[config.mk]
export PLATFORM = asap7
export DESIGN_NAME = rf16b_clk_en_flat
export DESIGN_NICKNAME = d
export VERILOG_FILES = /design/src/rtl/rf16b_clk_en_pkg.sv /design/src/rtl/rf16b_clk_en_if.sv /design/src/rtl/rf16b_clk_en_rf_word.sv /design/src/rtl/rf16b_clk_en.sv /design/src/flat_wrapper.sv
export SDC_FILE = /design/constraint.sdc
export NUM_CORES = 1
export LEC_CHECK = 0
export ABC_AREA = 1
export BUFFER_PORTS_ARGS = -buffer_cell BUFx2_ASAP7_75t_R
export CAP_MARGIN = 30
export CORE_ASPECT_RATIO = 1.75
export CORE_MARGIN = 1.5
export CORE_UTILIZATION = 52
export CORNER = TC
export DETAILED_ROUTE_END_ITERATION = 6
export GPL_TIMING_DRIVEN = 0
export PLACE_DENSITY = 0.72
export REMOVE_ABC_BUFFERS = 1
export SLEW_MARGIN = 20
export SYNTH_ARGS = -nofsm -noshare
export SYNTH_HDL_FRONTEND = slang
export SYNTH_SLANG_ARGS = --single-unit
[constraint.sdc]
# times in ps, capacitances in fF
create_clock -name clk_n -period 250 [get_ports clk_n]
set_input_delay 25 -clock clk_n [delete_from_list [all_inputs] [get_ports clk_n]]
set_output_delay 25 -clock clk_n [all_outputs]
set_load 0.5 [all_outputs]
[src/rtl/rf16b_clk_en_pkg.sv]
// Shared sizing for the 8 x 16 register file and its bus interface.
package rf16b_clk_en_pkg;
  localparam int RF_WIDTH = 16;
  localparam int RF_DEPTH = 8;
  localparam int RF_AW    = 3;
  localparam int RF_CNT_W = 8;
endpackage

[src/rtl/rf16b_clk_en_if.sv]
// Write-back / operand-read bus between the datapath and the register file.
interface rf16b_clk_en_if
  import rf16b_clk_en_pkg::*;
#(
  parameter int WIDTH = RF_WIDTH,
  parameter int AW    = RF_AW
) ();
  logic                clk_en;
  logic                wr_en;
  logic [AW-1:0]       wr_addr;
  logic [WIDTH-1:0]    wr_data;
  logic [AW-1:0]       rd_addr_a;
  logic [AW-1:0]       rd_addr_b;
  logic [WIDTH-1:0]    rd_data_a;
  logic [WIDTH-1:0]    rd_data_b;
  logic [RF_CNT_W-1:0] wr_cnt;

  modport master (
    output clk_en, wr_en, wr_addr, wr_data, rd_addr_a, rd_addr_b,
    input  rd_data_a, rd_data_b, wr_cnt
  );

  modport slave (
    input  clk_en, wr_en, wr_addr, wr_data, rd_addr_a, rd_addr_b,
    output rd_data_a, rd_data_b, wr_cnt
  );
endinterface

[src/rtl/rf16b_clk_en_rf_word.sv]
// One clock-enabled register-file word with synchronous clear.
module rf_word #(
  parameter int WIDTH = 16
) (
  input  logic             clk_n,
  input  logic             rst,
  input  logic             en,
  input  logic [WIDTH-1:0] d,
  output logic [WIDTH-1:0] q
);
  always_ff @(posedge clk_n) begin
    if (rst)
      q <= '0;
    else if (en)
      q <= d;
  end
endmodule

[src/rtl/rf16b_clk_en.sv]
// 8 x 16 register file: one write port with one-hot word enables, two
// combinational read ports with optional write bypass, committed-write counter.
module rf16b_clk_en
  import rf16b_clk_en_pkg::*;
#(
  parameter int WIDTH   = RF_WIDTH,
  parameter int DEPTH   = RF_DEPTH,
  parameter int AW      = RF_AW,
  parameter bit R0_ZERO = 1'b0,
  parameter bit BYPASS  = 1'b1
) (
  input logic          clk_n,
  input logic          rst,
  rf16b_clk_en_if.slave bus
);
  logic                commit;
  logic                wr_r0;
  logic                wr_store;
  logic [DEPTH-1:0]    word_en;
  logic [WIDTH-1:0]    word_q [DEPTH];
  logic [WIDTH-1:0]    rd_a;
  logic [WIDTH-1:0]    rd_b;
  logic [RF_CNT_W-1:0] cnt;

  // A request is accepted (and counted) even when it targets a hardwired-zero entry.
  assign commit   = !rst && bus.clk_en && bus.wr_en;
  assign wr_r0    = R0_ZERO && (bus.wr_addr == '0);
  assign wr_store = commit && !wr_r0;

  always_comb begin
    word_en = '0;
    if (wr_store)
      word_en[bus.wr_addr] = 1'b1;
  end

  for (genvar i = 0; i < DEPTH; i++) begin : g_word
    rf_word #(.WIDTH(WIDTH)) u_word (
      .clk_n (clk_n),
      .rst   (rst),
      .en    (word_en[i]),
      .d     (bus.wr_data),
      .q     (word_q[i])
    );
  end

  function automatic logic [WIDTH-1:0] rd_sel(
    input logic [AW-1:0]    addr,
    input logic [WIDTH-1:0] stored
  );
    logic [WIDTH-1:0] r;
    r = stored;
    if (BYPASS && wr_store && (addr == bus.wr_addr))
      r = bus.wr_data;
    if (R0_ZERO && (addr == '0))
      r = '0;
    return r;
  endfunction

  always_comb begin
    rd_a = rd_sel(bus.rd_addr_a, word_q[bus.rd_addr_a]);
    rd_b = rd_sel(bus.rd_addr_b, word_q[bus.rd_addr_b]);
  end

  assign bus.rd_data_a = rd_a;
  assign bus.rd_data_b = rd_b;

  always_ff @(posedge clk_n) begin
    if (rst)
      cnt <= '0;
    else if (commit)
      cnt <= cnt + 1'b1;
  end

  assign bus.wr_cnt = cnt;
endmodule

[src/flat_wrapper.sv]
// flat-port wrapper written by rule: the top's interface ports become plain ports
module rf16b_clk_en_flat import rf16b_clk_en_pkg::*;
#(
  parameter int WIDTH   = RF_WIDTH,
  parameter int DEPTH   = RF_DEPTH,
  parameter int AW      = RF_AW,
  parameter bit R0_ZERO = 1'b0,
  parameter bit BYPASS  = 1'b1
)
  (clk_n, rst, bus_clk_en, bus_wr_en, bus_wr_addr, bus_wr_data, bus_rd_addr_a, bus_rd_addr_b, bus_rd_data_a, bus_rd_data_b, bus_wr_cnt);
  rf16b_clk_en_if #(.WIDTH(WIDTH), .AW(AW)) bus_i ();
  input logic clk_n;
  input logic rst;
  input wire logic [$bits(bus_i.clk_en)-1:0] bus_clk_en;
  input wire logic [$bits(bus_i.wr_en)-1:0] bus_wr_en;
  input wire logic [$bits(bus_i.wr_addr)-1:0] bus_wr_addr;
  input wire logic [$bits(bus_i.wr_data)-1:0] bus_wr_data;
  input wire logic [$bits(bus_i.rd_addr_a)-1:0] bus_rd_addr_a;
  input wire logic [$bits(bus_i.rd_addr_b)-1:0] bus_rd_addr_b;
  output wire logic [$bits(bus_i.rd_data_a)-1:0] bus_rd_data_a;
  output wire logic [$bits(bus_i.rd_data_b)-1:0] bus_rd_data_b;
  output wire logic [$bits(bus_i.wr_cnt)-1:0] bus_wr_cnt;
  assign bus_i.clk_en = bus_clk_en;
  assign bus_i.wr_en = bus_wr_en;
  assign bus_i.wr_addr = bus_wr_addr;
  assign bus_i.wr_data = bus_wr_data;
  assign bus_i.rd_addr_a = bus_rd_addr_a;
  assign bus_i.rd_addr_b = bus_rd_addr_b;
  assign bus_rd_data_a = bus_i.rd_data_a;
  assign bus_rd_data_b = bus_i.rd_data_b;
  assign bus_wr_cnt = bus_i.wr_cnt;
  rf16b_clk_en #(.WIDTH(WIDTH), .DEPTH(DEPTH), .AW(AW), .R0_ZERO(R0_ZERO), .BYPASS(BYPASS)) u_core (.clk_n(clk_n), .rst(rst), .bus(bus_i));
endmodule
==> flow_summary.yaml, run 1 <==
power_and_ir_drop:
  sequentialPowerShare: 0.351
  cellLeakagePower_nw: 154
  power_frac_clock: 0.461
  ir_drop_mv: 4.77
  intPower_mw: 1.38
  switching_share: 0.270
  p_per_area_mw_per_mm2: 11500
  pwr-share-comb: 0.189
  p_switching_mw: 0.511
timing:
  relSlewSlack: 0.513
  hold_viol_final: 0
  clock.fmax_ghz: 3.87
  setup_tns_ps: -106
  holdWs_ps: 3.47
  finalCriticalPeriod_ps: 258
  tightest_slew_ps: 156
  drv_slew: 0
  fin_worst_skew_ps: 4.62
  rsz0062_at_grt: "true"
  worst_slack_ps: -8.10
  finalSetupViolations: 29
  post-route-period-util: 1.03
cts:
  clk_pin_slew_ps: 12
  cts-root-buf: "BUFx8"
  cts_tree: "built"
  cts-buffers-inserted: 17
  ctsHtreeMaxLevel: 4
  insertion_delay_ps: 78
  cts.sinks: 136
  cts_buffer_depth: 2
finish:
  layout_commonest_cell: "AO21x1"
  area_delta_synth_final_pct: 17.0
  n_antenna_cell: 0
  fin_area_um2: 164
  drive_above_1_share: 0.213
  fin_nets: 1290
  layout_common_cells: "AO21x1, AOI21x1, DFFHQNx1, OR3x1, OAI21x1"
  fillCellCount: 1367
synthesis:
  ys_warn_count: 1
  ys_seq_elements: 136
  ys_seq_area_frac: 0.283
  synth_cell_types: 22
  yosys.area.top_type: "DFFHQNx1"
  yosys.area.top_type_share: 0.283
  synthCells: 1211
  synth_area_um2: 140
  syn_avg_cell_area_um2: 0.116
  synthTopCellsByArea: "DFFHQNx1, AOI21x1, AO21x1, OAI21x1, OR3x1"
status:
  status: "complete, but fails checks"
  violations: "setup timing"
floorplanning:
  die_area_um2: 381
  io_pins: 69
  rows: 80
  start_util: 0.525
  die_y_um: 24.7
  core_area_um2: 267
  die_x_um: 15.4
routing:
  drc_errors: 0
  dr.pass1.iters: 4
  vias_per_cell: 8.35
  wl_m2_mm: 1.23
  drt_iter0_drc: 190
  ant_nets: 0
  wl_m3_mm: 2.11
  postRouteWirelength_mm: 3.98
  dr_wl_m4_um: 501
  num_vias: 12000
  wl_per_cell_um: 2.77
setup_path:
  path_cells: "BUFx12f > XOR2x2 > NOR2x1 > NAND2x2 > INVx6 > NAND2x2 > OAI21x1 > BUFx3"
  cp.arrival_ps: 233
  crit_top_cell: "NAND2x2"
  startpoint_type: "input port"
  path_class: "in2out"
  worst_path_dominant_cell_family: "simple AND/OR/NAND/NOR gates"
  path_buf_inv: 3
  crit_slowest_cell: "NAND2x2"
  cp.required_ps: 225
  crit_fanout: 8
  endpoint_kind: "output pin"
  cp_slowest_stage_delay_ps: 38
min_path:
  hold_path.class: "in2reg"
place:
  hpwl_mm: 2.23
  gp_congestion: 0.539
  place_area_um2: 148
  port_buffers: 68
global_route:
  grt_pass1_wl_mm: 5.97
  grt_max_degree: 61
  grt_pass1_vias: 10600
  overflow: 0
  track_usage: 0.124
job:
  cap_violations: 0
## state kept, by name, indices dropped and copies added (netlist names)
signal,count
u_core.bus.wr_cnt,8
u_core.g_word.u_word.q,128
## layer usage
layer  vias up  share of wire  global-route usage
M3        1040           0.53               0.282
M4         111           0.13              0.0258
M5           0          0.034              0.0321
M2        6554           0.31               0.256
M7           -              0                   0
M6           0              0                   0
M1        4272              -                   -
## path summary, 6_finish.rpt
kind | cells past startpoint | start | slack [ps] | to
worst max-delay path | 8 | bus_rd_addr_a[1] | -8 | bus_rd_data_a[15]
worst min-delay path | 3 | rst | 3 | u_core.g_word[2].u_word.q[1]$_SDFFE_PP0P_
worst max register to register | 6 | u_core.bus.wr_cnt[1]$_SDFFE_PP0P_ | 41 | u_core.bus.wr_cnt[3]$_SDFFE_PP0P_
worst min register to register | 1 | u_core.bus.wr_cnt[4]$_SDFFE_PP0P_ | 53 | u_core.bus.wr_cnt[4]$_SDFFE_PP0P_
## power groups by stage
stage | clock network, mW | logic [mW] | registers [mW]
floorplan | 0 | 0.189 | 0.679
global placement | 0 | 0.307 | 0.679
detailed placement | 0 | 0.321 | 0.679
CTS | 0.874 | 0.352 | 0.663
global route | 0.895 | 0.369 | 0.662
finish | 0.871 | 0.357 | 0.662
## cells by family after synthesis
group,Yosys count,synth area share
buffers and inverters,177,0.0860
xor gates and xnor gates,6,0.00686
DFF,136,0.283
AOI/OAI and AO/OA,567,0.418
and+or+nand+nor,325,0.206
## area by class of cell
type	count	area, um2	area share
clock buffer	28	6.90	0.0420
clock inverter	4	0.292	0.00178
inverter	58	3.50	0.0213
multi-input combinational	898	89.5	0.545
sequential	136	39.7	0.241
tap	160	4.67	0.0284
timing repair buffer	149	19.6	0.119
timing repair inverter	1	0.117	0.000710
## metrics by stage
| step | setup WS, ps | util | power (mW) | std cells |
|---|---|---|---|---|
| after floorplan | -302 | - | 0.868 | 1092 |
| after global placement | -1090 | 0.526 | 0.986 | 1320 |
| after detailed placement | -165 | 0.554 | 1.00 | 1354 |
| after CTS | -20.2 | 0.610 | 1.89 | 1419 |
| after global routing | -12.6 | 0.615 | 1.93 | 1434 |
| final | -8.10 | 0.615 | 1.89 | 1434 |
## Yosys cell counts (all sizes together)
master and instances:
AO21 258, AOI211 1, NAND3 3, NOR3 1
NOR2 94, OR3 130, DFFHQN 136, AND3 4
NAND2 59, XOR2 6, AND2 34, AOI21 194
INV 58, OAI21 114, BUF 119
## worst min-delay path, delay by kind of cell
family,cells,cell delay (ps)
AO/OA/AOI/OAI,1,15
buffers and inverters,2,52
## timing repair
action	4_1_cts	5_1_grt
setup buffers	19	16
setup endpoints to repair	112	32
cloned	10	0
gates resized for setup	118	16
pin swaps	55	91
endpoints found under the hold margin	13	1
hold buffers	4	1
No activity file was read; power rests on OpenSTA's default activity.
==> run 2: changes to the inputs <==
- ABC_AREA: 1 -> default
- HOLD_SLACK_MARGIN: default -> 6.0
==> run 2 against run 1 <==
The flow still finishes with violations (setup timing). Sequential cell count stayed put. Via count is 16% lower. Worst hold slack better by 4.7 ps. Critical endpoint is now bus_rd_data_b[6]. Largest power group is now sequential cells. Highest routed layer unchanged.
==> flow_summary.yaml, run 2 <==
synthesis:
  synthTopCellsByArea: "DFFHQNx1, OA211x2, NAND2x1, AO31x2, OR3x1"
  syn_avg_cell_area_um2: 0.126
  ys_seq_elements: 136
  yosys.area.top_type: "DFFHQNx1"
  ys_async_sr_fraction: 0
  synth_cell_types: 24
  synth_area_um2: 128
  ys_warn_count: 1
  yosys.area.top_type_share: 0.310
  ys_seq_area_frac: 0.310
  yosys_most_used_dff: "DFFHQNx1"
  yosysMostFrequentCell: "NAND2x1"
  synthCells: 1018
  synth_common_cells: "NAND2x1, OA211x2, DFFHQNx1"
timing:
  fin_worst_skew_ps: 4.18
  rsz0062_at_grt: "true"
  relSlewSlack: 0.473
  hold_viol_final: 0
  clock.fmax_ghz: 3.35
  finalSetupViolations: 32
  holdWs_ps: 8.14
  worst_slack_ps: -48.7
  setup_tns_ps: -1457
  post-route-period-util: 1.19
  drv_slew: 0
  finalCriticalPeriod_ps: 299
  tightest_slew_ps: 169
finish:
  fillCellCount: 1242
  fin_area_um2: 149
  register_area_um2: 39.7
  area_delta_synth_final_pct: 16.3
  instances_no_fill: 1295
  n_antenna_cell: 0
  drive_above_1_share: 0.508
  layout_common_cells: "NAND2x1, OA211x2, DFFHQNx1, BUFx3, INVx1"
  fin_nets: 1161
  largest_reg_flops: 128
  multi_input_area_um2: 73.8
  layout_commonest_cell: "NAND2x1"
  fin_util: 0.613
  largest-register: "u_core.g_word.u_word.q"
setup_path:
  cp.required_ps: 225
  crit_fanout: 34
  path_class: "in2out"
  rrSetupSlack_ps: 13
  startpoint_type: "input port"
  cp.arrival_ps: 274
  endpoint_kind: "output pin"
cts:
  cts-buffers-inserted: 17
  cts_tree: "built"
  insertion_delay_ps: 84
  cts-root-buf: "BUFx4"
  cts_buffer_depth: 2
  clk_pin_slew_ps: 15
  cts.sinks: 136
  ctsHtreeMaxLevel: 4
power_and_ir_drop:
  ir_drop_mv: 4.36
  total_power_mw: 1.61
  p_per_area_mw_per_mm2: 10800
  cellLeakagePower_nw: 153
place:
  dp.cells: 1151
  place_area_um2: 132
  port_buffers: 68
  hpwl_mm: 1.76
  gp_congestion: 0.535
  place_ws_ps: -162
floorplanning:
  rows: 76
  core_area_um2: 243
  start_util: 0.527
  die_area_um2: 353
  die_y_um: 23.8
  io_pins: 69
  die_x_um: 14.9
routing:
  drc_errors: 0
  vias_per_cell: 7.78
  postRouteWirelength_mm: 3.07
  dr.pass1.iters: 4
  wl_per_cell_um: 2.37
  ant_nets: 0
  drt_iter0_drc: 194
  num_vias: 10100
global_route:
  grt_max_degree: 57
  grt_pass1_wl_mm: 4.74
  track_usage: 0.105
  grt_pass1_vias: 9123
  overflow: 0
min_path:
  hold_path.class: "in2reg"
status:
  status: "complete, but fails checks"
  violations: "setup timing"
job:
  cap_violations: 0
-- run 2: cell types whose count changed after synthesis, sizes merged, moves of 4 or more --
cell   before  now
XOR2        6    0
XNOR2       0    9
OR5         0    8
NAND2      59  262
AOI21     194    0
AO31        0   32
OR3       130   68
OAI21     114    2
BUF       119  115
AO21      258    1
NOR2       94    0
INV        58   80
OA211       0  256
-- run 2: power breakdown --
group | internal [mW] | switching (mW)
Clock | 0.407 | 0.256
Combinational | 0.148 | 0.130
Sequential | 0.660 | 0.00747
-- run 2: layer usage --
| layer | wire length [um] | global-route usage | part of all wire |
|---|---|---|---|
| M2 | 1010 | 0.214 | 0.33 |
| M3 | 1680 | 0.243 | 0.55 |
| M4 | 311 | 0.0249 | 0.10 |
| M5 | 68 | 0.0233 | 0.022 |
| M6 | 0 | 0 | 0 |
| M7 | 0 | 0 | 0 |
-- run 2: area by class of cell --
cell class,instances,area share
clock buffers,26,0.0332
inverters,80,0.0250
well taps,152,0.0298
repair buffers,210,0.147
multi-input cells,687,0.496
clock inverters,4,0.00196
flip-flops and latches,136,0.267
-- run 2: what timing repair did --
action,4_1_cts,5_1_grt
endpoints found under the hold margin,129,0
setup endpoints to repair,32,32
cloned,4,0
resized for setup,47,1
hold buffers,33,0
setup buffers,73,4
pin swaps,172,60
-- run 2: critical path: stages --
cell,delay (ps)
BUFx3,42
XNOR2x2,50
AND5x2,45
BUFx6f,24
AND2x2,25
AO31x2,24
BUFx3,16
-- run 2: kinds of logic (layout without fill, tap and decap cells) --
logic type | after synthesis | after routing | share of synthesized area
AOI/OAI and AO/OA | 291 | 291 | 0.294
and+or+nand+nor | 387 | 387 | 0.272
xor gates and xnor gates | 9 | 9 | 0.0114
DFF | 136 | 136 | 0.310
buffers and inverters | 195 | 320 | 0.113
-- run 2: path summary, 6_finish.rpt --
kind,start,endpoint,cells after the start
setup / recovery,bus_rd_addr_b[1],bus_rd_data_b[6],7
hold / removal,rst,u_core.bus.wr_cnt[5]$_SDFFE_PP0P_,3
setup reg to reg,u_core.bus.wr_cnt[2]$_SDFFE_PP0P_,u_core.bus.wr_cnt[6]$_SDFFE_PP0P_,4
hold reg to reg,u_core.bus.wr_cnt[1]$_SDFFE_PP0P_,u_core.bus.wr_cnt[1]$_SDFFE_PP0P_,2
